==> src/rtl/ring_pkg.sv <==
// Shared types and helpers for the lamp-ring step controller.
// Holds the controller state encoding, the default ring geometry and the
// one-hot to index decoder used when the ring is frozen.
package ring_pkg;

    localparam int RING_N      = 15;
    localparam int RING_TARGET = 7;

    typedef enum logic [1:0] {
        IDLE  = 2'd0,
        RUN   = 2'd1,
        JUDGE = 2'd2,
        SHOW  = 2'd3
    } ring_state_e;

    // Index of the single set bit; 0 when the vector is zero or has several bits set.
    function automatic logic [4:0] onehot2idx(input logic [31:0] vec);
        logic [4:0] idx;
        logic [5:0] cnt;
        idx = 5'd0;
        cnt = 6'd0;
        for (int i = 0; i < 32; i++) begin
            idx = vec[i] ? 5'(i) : idx;
            cnt = cnt + {5'd0, vec[i]};
        end
        return (cnt == 6'd1) ? idx : 5'd0;
    endfunction

endpackage

==> src/rtl/ring_step_ctrl_btn_debounce.sv <==
// Push-button conditioner: 2-FF synchronizer, stability counter that accepts
// a new level only after DEB_CYC consecutive differing cycles, and a
// one-cycle pulse in the cycle after the accepted level rises.
module btn_debounce #(
    parameter int DEB_CYC = 20_000
) (
    input  logic clk,
    input  logic rst_n,
    input  logic btn,
    output logic level,
    output logic press
);

    localparam int CW = (DEB_CYC > 1) ? $clog2(DEB_CYC) : 1;

    logic          r_sync1;
    logic          r_sync2;
    logic          r_level;
    logic          r_level_d;
    logic          r_press;
    logic [CW-1:0] r_cnt;

    // Synchronize the raw button, filter bounces and detect the rising level.
    always_ff @(posedge clk or negedge rst_n) begin
        if (!rst_n) begin
            r_sync1   <= 1'b0;
            r_sync2   <= 1'b0;
            r_level   <= 1'b0;
            r_level_d <= 1'b0;
            r_press   <= 1'b0;
            r_cnt     <= {CW{1'b0}};
        end else begin
            r_sync1   <= btn;
            r_sync2   <= r_sync1;
            r_level_d <= r_level;
            r_press   <= r_level & ~r_level_d;
            if (r_sync2 != r_level) begin
                if (r_cnt == CW'(DEB_CYC - 1)) begin
                    r_level <= r_sync2;
                    r_cnt   <= {CW{1'b0}};
                end else begin
                    r_cnt   <= r_cnt + CW'(1);
                end
            end else begin
                // Any return to the accepted level restarts the stability count.
                r_cnt <= {CW{1'b0}};
            end
        end
    end

    assign level = r_level;
    assign press = r_press;

endmodule

==> src/rtl/ring_step_ctrl.sv <==
// Step driver and judge for the one-hot lamp ring.
// Produces the ring's step enable from a prescaler, freezes the ring on a
// player press, decodes the frozen lamp and keeps a saturating hit score.
// Optional feature macro: RING_SPEEDUP_EN -- each hit shortens the step
// period by a quarter, never below DIV_MIN; only rst_n restores DIV.
module ring_step_ctrl
    import ring_pkg::*;
#(
    parameter  int N       = RING_N,
    parameter  int DIV     = 1_000_000,
    parameter  int DEB_CYC = 20_000,
    parameter  int TARGET  = RING_TARGET,
    parameter  int SCORE_W = 4,
    parameter  int DIV_MIN = 250_000,
    localparam int IW      = $clog2(N)
) (
    input  logic               clk,
    input  logic               rst_n,
    input  logic               btn,
    input  logic [N-1:0]       pos,
    output logic               step,
    output logic               running,
    output logic               hit,
    output logic               miss,
    output logic [IW-1:0]      pos_idx,
    output logic [SCORE_W-1:0] score
);

    // Period register must hold both the start period and the floor.
    localparam int PER_MAX = (DIV > DIV_MIN) ? DIV : DIV_MIN;
    localparam int PW      = $clog2(PER_MAX + 1);
    localparam logic [N-1:0] TGT_VEC = N'(1) << TARGET;

    ring_state_e        r_state;
    logic [PW-1:0]      r_presc;
    logic               r_step;
    logic               r_running;
    logic               r_hit;
    logic               r_miss;
    logic [IW-1:0]      r_pos_idx;
    logic [SCORE_W-1:0] r_score;

    logic               w_level;
    logic               w_press_raw;
    logic               w_press;
    logic [PW-1:0]      w_per;
    logic               w_last;
    logic               w_judge_hit;

    btn_debounce #(
        .DEB_CYC (DEB_CYC)
    ) u_debounce (
        .clk   (clk),
        .rst_n (rst_n),
        .btn   (btn),
        .level (w_level),
        .press (w_press_raw)
    );

    // A press is honoured only while the accepted level is still high.
    assign w_press     = w_press_raw & w_level;
    assign w_last      = (r_presc == (w_per - PW'(1)));
    assign w_judge_hit = (pos == TGT_VEC);

`ifdef RING_SPEEDUP_EN
    logic [PW-1:0] r_per;
    logic [PW-1:0] w_per_dec;
    logic [PW-1:0] w_per_next;

    // Next period after a hit: three quarters of the current one, floored.
    always_comb begin
        w_per_dec = r_per - (r_per >> 2);
        if (w_per_dec < PW'(DIV_MIN)) begin
            w_per_next = PW'(DIV_MIN);
        end else begin
            w_per_next = w_per_dec;
        end
    end

    // Shorten the step period on every hit, at the edge ending JUDGE.
    always_ff @(posedge clk or negedge rst_n) begin
        if (!rst_n) begin
            r_per <= PW'(DIV);
        end else if ((r_state == JUDGE) && w_judge_hit) begin
            r_per <= w_per_next;
        end else begin
            r_per <= r_per;
        end
    end

    assign w_per = r_per;
`else
    assign w_per = PW'(DIV);
`endif

    // Controller FSM with prescaler, registered step enable and judgement.
    always_ff @(posedge clk or negedge rst_n) begin
        if (!rst_n) begin
            r_state   <= IDLE;
            r_presc   <= {PW{1'b0}};
            r_step    <= 1'b0;
            r_running <= 1'b0;
            r_hit     <= 1'b0;
            r_miss    <= 1'b0;
            r_pos_idx <= {IW{1'b0}};
            r_score   <= {SCORE_W{1'b0}};
        end else begin
            case (r_state)
                IDLE, SHOW: begin
                    r_step <= 1'b0;
                    if (w_press) begin
                        r_state   <= RUN;
                        r_running <= 1'b1;
                        r_hit     <= 1'b0;
                        r_miss    <= 1'b0;
                        r_presc   <= {PW{1'b0}};
                    end else begin
                        r_running <= 1'b0;
                    end
                end
                RUN: begin
                    if (w_press) begin
                        // Press beats a coincident terminal count; prescaler holds.
                        r_state   <= JUDGE;
                        r_running <= 1'b0;
                        r_step    <= 1'b0;
                    end else if (w_last) begin
                        r_presc   <= {PW{1'b0}};
                        r_step    <= 1'b1;
                        r_running <= 1'b1;
                    end else begin
                        r_presc   <= r_presc + PW'(1);
                        r_step    <= 1'b0;
                        r_running <= 1'b1;
                    end
                end
                JUDGE: begin
                    // Ring is stable here because no step was issued this cycle.
                    r_state   <= SHOW;
                    r_step    <= 1'b0;
                    r_running <= 1'b0;
                    r_hit     <= w_judge_hit;
                    r_miss    <= ~w_judge_hit;
                    r_pos_idx <= IW'(onehot2idx(32'(pos)));
                    if (w_judge_hit && (r_score != {SCORE_W{1'b1}})) begin
                        r_score <= r_score + SCORE_W'(1);
                    end else begin
                        r_score <= r_score;
                    end
                end
                default: begin
                    r_state   <= IDLE;
                    r_step    <= 1'b0;
                    r_running <= 1'b0;
                end
            endcase
        end
    end

    assign step    = r_step;
    assign running = r_running;
    assign hit     = r_hit;
    assign miss    = r_miss;
    assign pos_idx = r_pos_idx;
    assign score   = r_score;

endmodule
==> config.mk <==
export PLATFORM = asap7
export DESIGN_NAME = ring_step_ctrl
export DESIGN_NICKNAME = d
export VERILOG_FILES = /design/src/rtl/ring_pkg.sv /design/src/rtl/ring_step_ctrl_btn_debounce.sv /design/src/rtl/ring_step_ctrl.sv
export SDC_FILE = /design/constraint.sdc
export NUM_CORES = 1
export LEC_CHECK = 0
export BUFFER_PORTS_ARGS = -buffer_cell BUFx4_ASAP7_75t_R
export CORE_ASPECT_RATIO = 2
export CORE_MARGIN = 0.75
export CORE_UTILIZATION = 41
export CORNER = TC
export DETAILED_ROUTE_END_ITERATION = 8
export SKIP_LAST_GASP = 1
export SLEW_MARGIN = 25
export SYNTH_ARGS = -nofsm -noshare
export SYNTH_HDL_FRONTEND = slang
export SYNTH_SLANG_ARGS = --single-unit
==> constraint.sdc <==
# times in ps, capacitances in fF
create_clock -name clk -period 910 [get_ports clk]
set_input_delay 91 -clock clk [delete_from_list [all_inputs] [get_ports clk]]
set_output_delay 91 -clock clk [all_outputs]
set_load 2 [all_outputs]
==> asap7_excerpts/config.mk <==
# From asap7/config.mk (excerpt)
# The design's config.mk overrides what is set with ?=.
export DONT_USE_CELLS          = *x1p*_ASAP7* *xp*_ASAP7*
export DONT_USE_CELLS          += SDF* ICG*
export IO_PLACER_H             ?= M4
export IO_PLACER_V             ?= M5
export PLACE_DENSITY ?= 0.60
export MIN_ROUTING_LAYER       ?= M2
export MIN_CLK_ROUTING_LAYER   ?= M4
export MAX_ROUTING_LAYER       ?= M7
==> asap7_excerpts/tech.lef <==
# From asap7/lef/asap7_tech_1x_201209.lef (excerpt)
LAYER M2
  TYPE ROUTING ;
  DIRECTION HORIZONTAL ;
  WIDTH 0.018 ;
  PITCH 0.045 0.036 ;
END M2
LAYER M3
  TYPE ROUTING ;
  DIRECTION VERTICAL ;
  PITCH 0.036 ;
  WIDTH 0.018 ;
END M3
LAYER M4
  TYPE ROUTING ;
  DIRECTION HORIZONTAL ;
  PITCH 0.048 ;
  WIDTH 0.024 ;
END M4
LAYER M5
  TYPE ROUTING ;
  DIRECTION VERTICAL ;
  PITCH 0.048 ;
  WIDTH 0.024 ;
END M5
LAYER M6
  TYPE ROUTING ;
  DIRECTION HORIZONTAL ;
  PITCH 0.064 ;
  WIDTH 0.032 ;
END M6
LAYER M7
  TYPE ROUTING ;
  DIRECTION VERTICAL ;
  PITCH 0.064 ;
  WIDTH 0.032 ;
  TYPE ROUTING ;
  DIRECTION VERTICAL ;
END M7
# From asap7/lef/asap7sc7p5t_28_R_1x_220121a.lef (excerpt)
SITE asap7sc7p5t
  CLASS CORE ;
  SIZE 0.054 BY 0.270 ;
END asap7sc7p5t
==> asap7_excerpts/setRC.tcl <==
# From asap7/setRC.tcl (excerpt)
# Resistance in kohm and capacitance in fF, per um of wire. Final timing uses extracted values instead.
set_layer_rc -layer M2 -resistance 4.62311E-02 -capacitance 1.84542E-01
set_layer_rc -layer M3 -resistance 3.63251E-02 -capacitance 1.53955E-01
set_layer_rc -layer M4 -resistance 2.03083E-02 -capacitance 1.89434E-01
set_layer_rc -layer M5 -resistance 1.93005E-02 -capacitance 1.71593E-01
set_layer_rc -layer M6 -resistance 1.18619E-02 -capacitance 1.76146E-01
set_layer_rc -layer M7 -resistance 1.25311E-02 -capacitance 1.47030E-01
set_wire_rc -signal -resistance 3.23151E-02 -capacitance 1.73323E-01
set_wire_rc -clock -resistance 5.13971E-02 -capacitance 1.44549E-01
==> asap7_excerpts/cells.lib <==
/* An excerpt, not the whole library; the values are those that the flow read. It holds, for a
   selection of cell families, the type with the most instances after synthesis of run 1. Some cells
   of the worst setup path after layout of run 1 are included. Delay tables are given for some arcs
   of that path. All files have the units and conditions of the first. Other cells, attributes and
   tables are omitted. */
/* asap7/lib/NLDM/asap7sc7p5t_AO_RVT_TT_nldm_211120.lib.gz */
library (asap7sc7p5t_AO_RVT_TT_nldm_211120) {
  delay_model : table_lookup;
  capacitive_load_unit (1,ff);
  leakage_power_unit : "1pW";
  time_unit : "1ps";
  voltage_unit : "1V";
  nom_temperature : 25;
  nom_voltage : 0.7;
  operating_conditions (PVT_0P7V_25C) {
    process : 1;
    temperature : 25;
    voltage : 0.7;
  }
  cell (AO21x1_ASAP7_75t_R) {
    area : 0.08748;
    leakage_power () {
      value : 121.333;
    }
    pin (Y) {
      direction : output;
      function : "(A1 * A2) + (B)";
    }
    pin (A1) {
      direction : input;
      capacitance : 0.556025;
    }
    pin (A2) {
      direction : input;
      capacitance : 0.57002;
    }
    pin (B) {
      direction : input;
      capacitance : 0.570737;
    }
  }
}
/* asap7/lib/NLDM/asap7sc7p5t_INVBUF_RVT_TT_nldm_220122.lib.gz */
library (asap7sc7p5t_INVBUF_RVT_TT_nldm_211120) {
  cell (INVx1_ASAP7_75t_R) {
    area : 0.04374;
    leakage_power () {
      value : 51.1588;
    }
    pin (Y) {
      direction : output;
      function : "!A";
    }
    pin (A) {
      direction : input;
      capacitance : 0.619928;
    }
  }
}
/* asap7/lib/NLDM/asap7sc7p5t_SEQ_RVT_TT_nldm_220123.lib */
library (asap7sc7p5t_SEQ_RVT_TT_nldm_220123) {
  cell (DFFASRHQNx1_ASAP7_75t_R) {
    area : 0.37908;
    leakage_power () {
      value : 288.555;
    }
    pin (QN) {
      direction : output;
      function : "IQN";
    }
    pin (CLK) {
      direction : input;
      capacitance : 0.462899;
    }
    pin (D) {
      direction : input;
      capacitance : 0.561679;
    }
    pin (RESETN) {
      direction : input;
      capacitance : 0.73979;
    }
    pin (SETN) {
      direction : input;
      capacitance : 1.07945;
    }
    ff (IQN,IQNN) {
      clear : "!SETN";
      clocked_on : "CLK";
      next_state : "!D";
      preset : "!RESETN";
    }
  }
}
/* asap7/lib/NLDM/asap7sc7p5t_SIMPLE_RVT_TT_nldm_211120.lib.gz */
library (asap7sc7p5t_SIMPLE_RVT_TT_nldm_211120) {
  lu_table_template (delay_template_7x7_x1) {
    variable_1 : input_net_transition;
    variable_2 : total_output_net_capacitance;
  }
  cell (AND2x4_ASAP7_75t_R) {
    area : 0.1458;
    pin (Y) {
      direction : output;
      function : "(A * B)";
      timing () {
        related_pin : "B";
        timing_sense : positive_unate;
        timing_type : combinational;
        cell_rise (delay_template_7x7_x1) {
          index_1 ("5, 10, 20, 40, 80, 160, 320");
          index_2 ("2.88, 5.76, 11.52, 23.04, 46.08, 92.16, 184.32");
          values ( \
            "18.6756, 22.2682, 28.5449, 40.2857, 63.2685, 109.031, 200.424", \
            "20.1789, 23.7591, 30.0405, 41.7883, 64.7817, 110.548, 201.936", \
            "23.3771, 26.9482, 33.2286, 44.9868, 67.9941, 113.772, 205.17", \
            "28.2726, 31.9331, 38.3142, 50.109, 73.11, 118.879, 210.289", \
            "34.775, 38.4717, 44.768, 56.6828, 79.77, 125.643, 216.998", \
            "43.2358, 47.1337, 53.5716, 65.3114, 88.4222, 134.665, 225.958", \
            "53.4335, 57.8262, 64.5998, 76.3532, 99.2799, 145.099, 236.736" \
          );
        }
      }
    }
    pin (A) {
      direction : input;
      capacitance : 1.02282;
    }
    pin (B) {
      direction : input;
      capacitance : 0.986417;
    }
  }
  cell (OR4x1_ASAP7_75t_R) {
    area : 0.10206;
    pin (Y) {
      direction : output;
      function : "(A) + (B) + (C) + (D)";
      timing () {
        related_pin : "D";
        timing_sense : positive_unate;
        timing_type : combinational;
        cell_fall (delay_template_7x7_x1) {
          index_1 ("5, 10, 20, 40, 80, 160, 320");
          index_2 ("0.72, 1.44, 2.88, 5.76, 11.52, 23.04, 46.08");
          values ( \
            "36.674, 40.7448, 47.3437, 58.3922, 78.1093, 115.792, 190.54", \
            "37.6846, 41.7428, 48.3407, 59.393, 79.099, 116.809, 191.546", \
            "39.549, 43.6281, 50.2253, 61.2706, 80.98, 118.685, 193.412", \
            "42.9612, 47.0284, 53.5922, 64.6341, 84.3385, 122.039, 196.768", \
            "47.8582, 52.0525, 58.8766, 70.0989, 89.9795, 127.712, 202.461", \
            "54.7942, 59.236, 66.3184, 77.8726, 98.0583, 136.125, 210.858", \
            "65.7483, 70.5089, 78.165, 90.1969, 110.737, 148.931, 224.166" \
          );
        }
      }
    }
    pin (A) {
      direction : input;
      capacitance : 0.596175;
    }
    pin (B) {
      direction : input;
      capacitance : 0.551855;
    }
    pin (C) {
      direction : input;
      capacitance : 0.547777;
    }
    pin (D) {
      direction : input;
      capacitance : 0.567232;
    }
  }
}
[The excerpt's cells in the synthesized netlist of run 1]
Cells by type
  DFFASRHQNx1: count 54, total area 20.470 µm²
  INVx1: count 48, total area 2.100 µm²
  AO21x1: count 24, total area 2.100 µm²
  OR4x1: count 15, total area 1.531 µm²
  AND2x4: count 1, total area 0.146 µm²
  types not in the excerpt (25): count 168, total area 18.108 µm²
  total: count 310, total area 44.454 µm²

[Cell delays on the worst setup path of the routed design of run 1]
Extracted parasitics: loads include the wires, and delays are computed at the effective capacitance, not at the whole load.
Start of the path
  path kind: register -> register
  clock arrival at the launching flip-flop: 57.8 ps
Arcs
  DFFASRHQNx1: arc CLK to QN, edges rise to fall, input wire delay 0.0 ps, input slew 27.5 ps, fanout 7, load 6.24 fF, arc delay 89.5 ps
  OR4x1: arc D to Y, edges fall to fall, input wire delay 0.3 ps, input slew 61.1 ps, fanout 3, load 1.86 fF, arc delay 51.5 ps
  OR3x1: arc C to Y, edges fall to fall, input wire delay 0.2 ps, input slew 23.2 ps, fanout 3, load 1.81 fF, arc delay 36.8 ps
  OR4x1: arc D to Y, edges fall to fall, input wire delay 0.1 ps, input slew 20.6 ps, fanout 3, load 2.00 fF, arc delay 46.2 ps
  OR4x1: arc C to Y, edges fall to fall, input wire delay 0.2 ps, input slew 23.9 ps, fanout 5, load 3.79 fF, arc delay 53.8 ps
  OR4x1: arc D to Y, edges fall to fall, input wire delay 0.3 ps, input slew 36.3 ps, fanout 2, load 1.76 fF, arc delay 47.8 ps
  OR2x2: arc B to Y, edges fall to fall, input wire delay 0.1 ps, input slew 22.3 ps, fanout 3, load 2.30 fF, arc delay 30.0 ps
  XOR2x2: arc B to Y, edges fall to rise, input wire delay 0.2 ps, input slew 14.7 ps, fanout 1, load 1.25 fF, arc delay 35.4 ps
  AND2x4: arc B to Y, edges rise to rise, input wire delay 0.2 ps, input slew 12.0 ps, fanout 1, load 0.66 fF, arc delay 18.1 ps
End of the path
  data arrival time: 468.5 ps
  required time: 954.0 ps
  path slack: 485.5 ps

==> impl_metrics.tcl, run 1 <==
set metrics [dict create \
    num_vias 2896 \
    firstDrtPassIters 5 \
    rows 54 \
    ir_worst_vdd_mv 0.867 \
    worst_pin_slew_ps 134 \
    ctsHoldBuffers 0 \
    ys_types 30 \
    ys_ff_latch 54 \
    cpMaxStageDelayCell "DFFASRHQNx1" \
    core-area_sq_um 107 \
    wire_per_inst_um 1.46 \
    outcome "complete, no violations" \
    wl_m3_um 436 \
    max_cap_violations 0 \
    ant_nets 0 \
    path_clk_slew_ps 29 \
    cts_made_buffers 5 \
    synth_warnings 1 \
    dpl.cell_count 496 \
    final_cell_mix "DFFASRHQNx1, TIEHIx1, INVx1, BUFx4, AO21x1" \
    fp.dieH_um 16.2 \
    crit_path_cell_trace "OR4x1 -> OR3x1 -> OR4x1 -> OR4x1 -> OR4x1 -> OR2x2 -> XOR2x2 -> AND2x4" \
    grt_max_degree 55 \
    p_per_area_mw_per_mm2 1760 \
    fin_cells 503 \
    synth-main-ff-cell "DFFASRHQNx1" \
    start_util 0.415 \
    wl_m4_um 26 \
    worst_slack_ps 485 \
    grtUsageTotal 0.0683 \
    postSynthAreaPerCell_sq_um 0.143 \
    viasPerCell 5.76 \
    root_buffer "BUFx4" \
    cp-start-kind "flip-flop" \
    fin_skew_ps 4.59 \
    setup_violations 0 \
    cts_resized 0 \
    slowest_delay_ps 90 \
    wl_um 736 \
    clock_latency_ps 59 \
    setup_tns_ps 0 \
    rsz0062_at_grt "false" \
    finalCritPeriodShare 0.467 \
    antenna_cells 0 \
    routedLengthm2_um 250 \
    drt_iter0_drc 38 \
    path_common_cell "OR4x1" \
    grt-ovfl-total 0 \
    post-place-ws_ps 491 \
    slew_headroom 0.582 \
    synth-seq-area-share 0.460 \
    dieArea_sq_um 144 \
    arrival_ps 469 \
    max_freq_mhz 2360 \
    synth_area_sq_um 44.5 \
    hpwl_um 579 \
    synthTopCellsByArea "DFFASRHQNx1, AO21x1, INVx1" \
    io_pins 30 \
    finalCriticalPeriod_ps 425 \
    cts_setup_buffers 0 \
    grt_pass1_vias 2960 \
    synthCells 310 \
    p_leak_nw 38.4 \
    grt_first_pass_wirelength_um 1280 \
    die_x_um 8.86 \
    critPathRequiredTime_ps 954 \
    gp_congestion 0.536 \
    critical_path_class "reg2reg" \
    layout-drive-gt1-share 0.268 \
    path_max_fanout 7 \
    nets 413 \
    drv_slew 0 \
    hold_viol 0 \
    syn2layout_area_growth_pct 19.7 \
    htree_levels 2 \
    crit_path_end_kind "flip-flop" \
    tritoncts "built" \
    drc 0 \
    synthArstFlopShare 1.00 \
    hp-class "in2reg" \
    cts_max_path_buffers 2 \
    port_buffers 29 \
    cts_num_sinks 54 \
    synth_top_area_frac 0.460 \
    synth_largest_area_cell "DFFASRHQNx1" \
]
## cells in the mapped netlist, types with 2 or more instances
master        n
OA211x2       6
DFFASRHQNx1  54
OAI21x1       7
XOR2x2       10
NAND2x1      21
AND2x2       16
OR4x1        15
AND3x1       21
NOR2x1       10
OR5x1         6
AO21x1       24
OR3x1        18
AOI21x1       6
MAJx2         2
AO31x2        4
INVx1        48
OR2x2        10
XNOR2x2      10
OA21x2        9
BUFx2         3
## report_power, final
group | total [mW] | internal [mW] | switching, mW | leakage (nW)
combinational | 0.0187 | 0.00929 | 0.00937 | 29.7
clock | 0.0336 | 0.0112 | 0.0224 | 0.801
sequential | 0.0412 | 0.0407 | 0.000486 | 7.96
total | 0.0934 | 0.0611 | 0.0322 | 38.4
## registers in the layout, indices dropped and copies added, names as in the netlist, 2 cells and up
name and cells:
pos_idx 4, r_presc 20, r_state 2, score 4, u_debounce.r_cnt 15
## critical path, delay by kind of cell, from the launching register on
kind / cells / cell delay [ps]
AND/OR/NAND/NOR: 7 / 284
XOR/XNOR: 1 / 35
flip-flops: 1 / 89
## cells by family after synthesis
family                   synth area share
AO/OA/AOI/OAI                       0.156
AND/OR/NAND/NOR                     0.249
adder cells (fa/ha/maj)           0.00590
buffers and inverters              0.0554
XOR/XNOR                           0.0722
flip-flops                          0.460
other                            0.000984
## layout make-up
cell class                      instances  area [sq um]
Fill cell                             581          53.9
Timing Repair Buffer                   29          2.96
Multi-Input combinational cell        203          21.5
Tie cell                               54          2.36
Clock buffer                            5         0.510
Sequential cell                        54          20.5
Clock inverter                          2         0.175
Tap cell                              108          3.15
Inverter                               48          2.10
## metal layers
metal,track usage,up-vias,share of wire
M5,0.0231,0,0.029
M4,0.0136,18,0.035
M1,-,1161,-
M7,0,-,0
M6,0,0,0
M3,0.163,93,0.59
M2,0.127,1624,0.34
## metrics by stage
stage	total power, mW	hold slack [ps]	util	instance area [sq um]
finish	0.0934	35.6	0.497	53.2
global route	0.0973	31.3	0.497	53.2
CTS	0.0946	33.9	0.497	53.2
detailed placement	0.0613	47.6	0.490	52.5
global placement	0.0611	47.4	0.490	52.5
floorplan	0.0560	46.6	-	46.8
## path summary, 6_finish.rpt
kind | from | to | slack [ps] | cells past startpoint
worst max-delay path | r_presc[0] | r_presc[17] | 485 | 8
worst min-delay path | btn | u_debounce.r_sync1 | 36 | 1
worst max register to register | r_presc[0] | r_presc[17] | 485 | 8
worst min register to register | u_debounce.r_sync1 | u_debounce.r_sync2 | 46 | 1
max in group asynchronous | rst_n | score[1] | 821 | 1
min in group asynchronous | rst_n | r_presc[7] | 48 | 1
No activity file was read; power rests on OpenSTA's default activity.
==> run 2: changes to the inputs <==
Clock period 910 ps to 370 ps, I/O delays scaled along.
==> run 2 against run 1 <==
Against the previous run:
- the run now ends with negative setup slack unresolved
- wire length is 5.2% higher
- combinational power grew to 2.6 times the previous value
- clock-buffer cell count is 2 higher
- global-route usage is 0.22 points higher
- worst hold slack worse by 24 ps
- first-iteration DRC count is 21% higher
- sequential power is 150% higher
- non-clock buffer count is 27 higher
- clock skew is 0.40 ps lower
- clock power grew to 2.9 times the previous value
- power grew to 2.6 times the previous value
- sequential share of layout area is 1.7 points lower
- critical path type unchanged
==> impl_metrics.tcl, run 2 (synthesized netlist as in run 1, its figures left out) <==
set metrics [dict create \
    final_cell_mix "DFFASRHQNx1, TIEHIx1, INVx1, BUFx4" \
    dpl.cell_count 514 \
    htree_levels 2 \
    ant_nets 0 \
    routedLengthm2_um 258 \
    critical_path_class "reg2reg" \
    nets 440 \
    gp_congestion 0.560 \
    internal_power_mw 0.165 \
    cts_max_path_buffers 2 \
    root_buffer "BUFx4" \
    syn2layout_area_growth_pct 25.4 \
    firstDrtPassIters 4 \
    path_max_fanout 3 \
    grt_use_m3 0.176 \
    tritoncts "built" \
    use_m4 0.0145 \
    crit-reg2reg-launch "r_presc[0]" \
    rr_endpoint "r_presc[17]" \
    finalCritPeriodShare 1.01 \
    p_switching_mw 0.0813 \
    ir_worst_vdd_mv 1.56 \
    path_common_cell "OR4x1" \
    drv_slew 0 \
    slowest_delay_ps 67 \
    max_freq_mhz 2680 \
    wl_m3_um 461 \
    p_leak_nw 43.8 \
    wire_per_inst_um 1.46 \
    cts_num_sinks 54 \
    crit_path_end_kind "flip-flop" \
    power_frac_clock 0.394 \
    grt_pass1_vias 3057 \
    regMostFlops "r_presc" \
    viasPerCell 5.70 \
    finalCriticalPeriod_ps 373 \
    post-route-util 0.520 \
    ff2ff_setup_slack_ps -3 \
    cpMaxStageDelayCell "DFFASRHQNx1" \
    grt-ovfl-total 0 \
    die_x_um 8.86 \
    drt_iter0_drc 46 \
    core-area_sq_um 107 \
    cp-start-kind "flip-flop" \
    use_m2 0.119 \
    path_clk_slew_ps 30 \
    grt_max_degree 55 \
    io_pins 30 \
    hpwl_um 591 \
    cp.buffers_inverters 0 \
    fin_skew_ps 4.19 \
    num_vias 3027 \
    hold_viol 0 \
    worst_slack_ps -2.98 \
    start_util 0.415 \
    busiest_layer "M3" \
    crit_path_cell_trace "OR4x1 -> OR3x1 -> OR4x1 -> OR4x1 -> OR4x1 -> OR2x2 -> XOR2x2 -> AND2x4" \
    fp.dieH_um 16.2 \
    seqPwrFrac 0.409 \
    wl_m4_um 28 \
    layout-drive-gt1-share 0.317 \
    grt_first_pass_wirelength_um 1310 \
    p_comb_frac 0.197 \
    dieArea_sq_um 144 \
    critical-path-top-delay-family "simple AND/OR/NAND/NOR gates" \
    grtUsageTotal 0.0705 \
    sw_frac_of_total 0.331 \
    cts_made_buffers 5 \
    largest_register_ffs 20 \
    drc 0 \
    fin_cells 531 \
    reg.largest.list "r_presc (20), u_debounce.r_cnt (15)" \
    slew_headroom 0.586 \
    arrival_ps 418 \
    clock_latency_ps 59 \
    rsz0062_at_grt "true" \
    antenna_cells 0 \
    outcome "finished with violations" \
    max_cap_violations 0 \
    hp-class "in2async" \
    stdcell_area_sq_um 55.7 \
    setup_violations 1 \
    violations "negative setup slack" \
    worst_pin_slew_ps 132 \
    hold_slack_ps 11.4 \
    r2r_cells 8 \
    cts_resized 0 \
    rows 54 \
    setup_tns_ps -2.98 \
    place_area_sq_um 54.1 \
    wl_um 774 \
    critPathRequiredTime_ps 415 \
    port_buffers 29 \
    p_per_area_mw_per_mm2 4410 \
]
[run 2: cell types whose count changed in the layout (fill, tap and decap cells not counted), sizes merged]
cell,previous run,this run
BUF,34,63
INV,50,49
[run 2: power groups by stage]
stage	clock network [mW]	logic [mW]	registers [mW]
floorplan	0	0.0330	0.105
global placement	0	0.0476	0.104
detailed placement	0	0.0478	0.104
CTS	0.0988	0.0484	0.101
global route	0.103	0.0509	0.101
finish	0.0970	0.0484	0.101
[run 2: per-stage QoR]
stage | power (mW) | setup WS (ps)
3_3_place_gp | 0.152 | 0.534
6_report | 0.246 | -2.98
2_1_floorplan | 0.138 | -24.1
4_1_cts | 0.248 | -1.98
5_1_grt | 0.255 | -12.4
3_5_place_dp | 0.152 | -4.29
[run 2: area by class of cell]
cell class / count / area, sq um
clock inverters: 1 / 0.102
inverters: 48 / 2.10
fillers: 593 / 51.4
well taps: 108 / 3.15
flip-flops and latches: 54 / 20.5
multi-input cells: 203 / 21.5
clock buffers: 7 / 0.787
tie cells: 54 / 2.36
repair buffers: 56 / 5.28
[run 2: worst max path at each step]
stage               startpoint     endpoint  slack, ps  depth (start not counted)
floorplan           r_presc[1]  r_presc[17]        -24                          8
global placement    r_presc[3]  r_presc[17]        0.5                          8
detailed placement  r_presc[0]  r_presc[17]         -4                          8
CTS                 r_presc[2]  r_presc[17]         -2                          8
global route        r_presc[0]  r_presc[17]        -12                          8
finish              r_presc[0]  r_presc[17]         -3                          8
[run 2: per-layer routing]
| metal | vias up | share of wire |
|---|---|---|
| M1 | 1216 | - |
| M2 | 1708 | 0.33 |
| M3 | 79 | 0.60 |
| M4 | 24 | 0.036 |
| M5 | 0 | 0.032 |
| M6 | 0 | 0 |
| M7 | - | 0 |
[run 2: what timing repair did]
item | in CTS | in global routing
pin swaps | 5 | 3
hold endpoints to repair | 12 | 0
cloned | 0 | 0
setup buffers | 2 | 4
hold buffers | 3 | 0
endpoints found under the setup margin | 2 | 2
==> run 3: changes to the inputs <==
Settings changed: SYNTH_HIERARCHICAL set to 1, SYNTH_MINIMUM_KEEP_SIZE set to 0.
==> run 3 against run 2 <==
Against the previous run:
- the run now ends clean
- die area rose by 0.26%
- sequential share of layout area rose by 0.39 points
- utilization fell by 0.54 points
- wire length rose by 4.9%
- global-route usage rose by 0.31 points
- critical path depth fell by 1
- sequential power barely moved
- clock skew rose by 0.18 ps
- largest power group unchanged
==> impl_metrics.tcl, run 3 <==
set metrics [dict create \
    outcome "complete, no violations" \
    rows 54 \
    seqPwrFrac 0.441 \
    fp.dieH_um 16.2 \
    critical-path-top-delay-family "simple AND/OR/NAND/NOR gates" \
    final_cell_mix "DFFASRHQNx1, TIEHIx1, INVx1, BUFx4, OR3x1" \
    wire_per_inst_um 1.59 \
    max_cap_violations 0 \
    path_clk_slew_ps 29 \
    cts_num_sinks 54 \
    ys_ff_latch 54 \
    ant_nets 0 \
    hold_viol 0 \
    seqCellArea_sq_um 20.5 \
    max_freq_mhz 2760 \
    grtUsageTotal 0.0736 \
    synth_area_sq_um 44.6 \
    postSynthAreaPerCell_sq_um 0.149 \
    filler_cell_count 586 \
    rsz0062_at_grt "true" \
    rr_endpoint "r_presc[18]" \
    port_buffers 29 \
    die_x_um 8.87 \
    syn2layout_area_growth_pct 23.7 \
    cpMaxStageDelayCell "DFFASRHQNx1" \
    firstDrtPassIters 4 \
    ys_types 32 \
    drv_slew 0 \
    fin_skew_ps 4.37 \
    critPathRequiredTime_ps 416 \
    multi_input_area_sq_um 22.0 \
    path_common_cell "OR4x1" \
    r2r_cells 7 \
    finalCriticalPeriod_ps 362 \
    nets 421 \
    finalCritPeriodShare 0.979 \
    synth_warnings 33 \
    p_per_area_mw_per_mm2 4260 \
    internal_power_mw 0.155 \
    synth_largest_area_cell "DFFASRHQNx1" \
    synth-main-ff-cell "DFFASRHQNx1" \
    synthArstFlopShare 1.00 \
    place_area_sq_um 54.0 \
    p_comb_frac 0.203 \
    viasPerCell 5.84 \
    num_vias 2989 \
    yosysMostFrequentCell "DFFASRHQNx1" \
    synth_top_area_frac 0.459 \
    grt_max_degree 55 \
    wl_um 812 \
    grt_pass1_vias 2957 \
    crit_path_cell_trace "OR4x1 -> OR3x1 -> OR4x1 -> OR5x1 -> OR4x1 -> XOR2x2 -> AND2x4" \
    cp-start-kind "flip-flop" \
    dieArea_sq_um 144 \
    synthTopCellsByArea "DFFASRHQNx1, XOR2x2, OR3x1" \
    gp_congestion 0.633 \
    grt_first_pass_wirelength_um 1350 \
    crit_end "r_presc[18]" \
    ff2ff_setup_slack_ps 8 \
    crit-reg2reg-launch "r_presc[4]" \
    setup_violations 0 \
    crit_path_end_kind "flip-flop" \
    ir_worst_vdd_mv 1.52 \
    drt_iter0_drc 69 \
    io_pins 30 \
    tritoncts "built" \
    drc 0 \
    stdcell_area_sq_um 55.1 \
    clock_latency_ps 59 \
    grt-ovfl-total 0 \
    htree_levels 2 \
    power_frac_clock 0.356 \
    p_leak_nw 42.3 \
    synthCells 299 \
    cts_max_path_buffers 2 \
    hpwl_um 634 \
    core-area_sq_um 107 \
    startpoint "r_presc[4]" \
    sw_frac_of_total 0.338 \
    hold_slack_ps 11.7 \
    start_util 0.416 \
    cts_made_buffers 5 \
    critical_path_class "reg2reg" \
    critical_path_depth 7 \
    regMostFlops "r_presc" \
    hp-class "in2async" \
    slew_headroom 0.581 \
    layout-drive-gt1-share 0.337 \
    path_max_fanout 3 \
    cp.buffers_inverters 0 \
    synth-seq-area-share 0.459 \
    antenna_cells 0 \
    worst_pin_slew_ps 134 \
    p_switching_mw 0.0795 \
    arrival_ps 408 \
    reg.largest.list "r_presc (20), u_debounce/r_cnt (15)" \
    largest_register_ffs 20 \
    slowest_delay_ps 67 \
    root_buffer "BUFx4" \
    synth_common_cells "DFFASRHQNx1, INVx1, OR3x1" \
]
==> run 3: cell count changes in the layout (fill, tap and decap cells not counted), sizes merged, moves of 2 or more <==
cell	previous run	this run
OA21	9	5
OR3	18	25
XOR2	10	16
AO21	24	11
AND3	21	18
OAI21	7	15
AND2	17	24
OA211	6	3
INV	49	37
BUF	63	57
NOR2	11	9
NAND2	21	16
OR2	10	8
==> run 3: area by class of cell <==
| cell class | instances | area share |
|---|---|---|
| tie cells | 54 | 0.0428 |
| well taps | 108 | 0.0571 |
| clock buffers | 6 | 0.0106 |
| inverters | 35 | 0.0280 |
| clock inverters | 2 | 0.00291 |
| flip-flops and latches | 54 | 0.371 |
| multi-input cells | 202 | 0.400 |
| repair buffers | 51 | 0.0878 |
==> run 3: through the flow <==
stage / TNS, ps / utilization / setup slack [ps] / power (mW) / cells
3_3_place_gp: 0 / 0.504 / 12.0 / 0.154 / 499
2_1_floorplan: -41.9 / - / -20.4 / 0.140 / 351
4_1_cts: 0 / 0.513 / 3.51 / 0.238 / 510
6_report: 0 / 0.515 / 7.80 / 0.235 / 512
3_5_place_dp: 0 / 0.504 / 8.24 / 0.154 / 499
5_1_grt: -2.91 / 0.515 / -2.33 / 0.245 / 512
==> run 3: timing repair <==
item	4_1_cts	5_1_grt
endpoints found under the hold margin	9	0
setup endpoints to repair	0	2
hold buffers	3	0
setup buffers	0	2
gates resized for setup	0	1
==> run 3: power by group through the flow <==
stage          registers [mW]  clock network (mW)  logic (mW)
3_3_place_gp            0.107                   0      0.0467
2_1_floorplan           0.107                   0      0.0331
6_report                0.104              0.0836      0.0477
3_5_place_dp            0.107                   0      0.0470
4_1_cts                 0.104              0.0866      0.0476
5_1_grt                 0.104              0.0910      0.0501
==> run 3: layer usage <==
metal / track usage / vias to the layer above / wire (um)
M1: - / 1174 / -
M4: 0.0125 / 24 / 29
M3: 0.176 / 105 / 484
M6: 0 / 0 / 0
M2: 0.135 / 1686 / 269
M5: 0.0291 / 0 / 28
M7: 0 / - / 0
==> run 3: how the worst min path moves through the flow <==
| stage | endpoint | slack [ps] | start | cells after the start |
|---|---|---|---|---|
| finish | u_debounce/r_cnt[8] | 12 | rst_n | 2 |
| global route | u_debounce/r_sync1 | 11 | btn | 3 |
| CTS | u_debounce/r_cnt[8] | 13 | rst_n | 2 |
| detailed placement | u_debounce/r_sync2 | 47 | u_debounce/r_sync1 | 1 |
| global placement | u_debounce/r_sync2 | 47 | u_debounce/r_sync1 | 1 |
| floorplan | hit | 16 | rst_n | 0 |
==> run 3: cells by family (layout without fill, tap and decap cells) <==
logic type                 count (synthesis)  count (layout)  share of synthesized area
AOI/OAI and AO/OA                         50              50                      0.136
xor gates and xnor gates                  26              26                     0.0935
adders and majority gates                  3               3                    0.00883
buffers and inverters                     41              94                     0.0448
DFF                                       54              54                      0.459
other                                      2              54                    0.00196
and+or+nand+nor                          123             123                      0.256
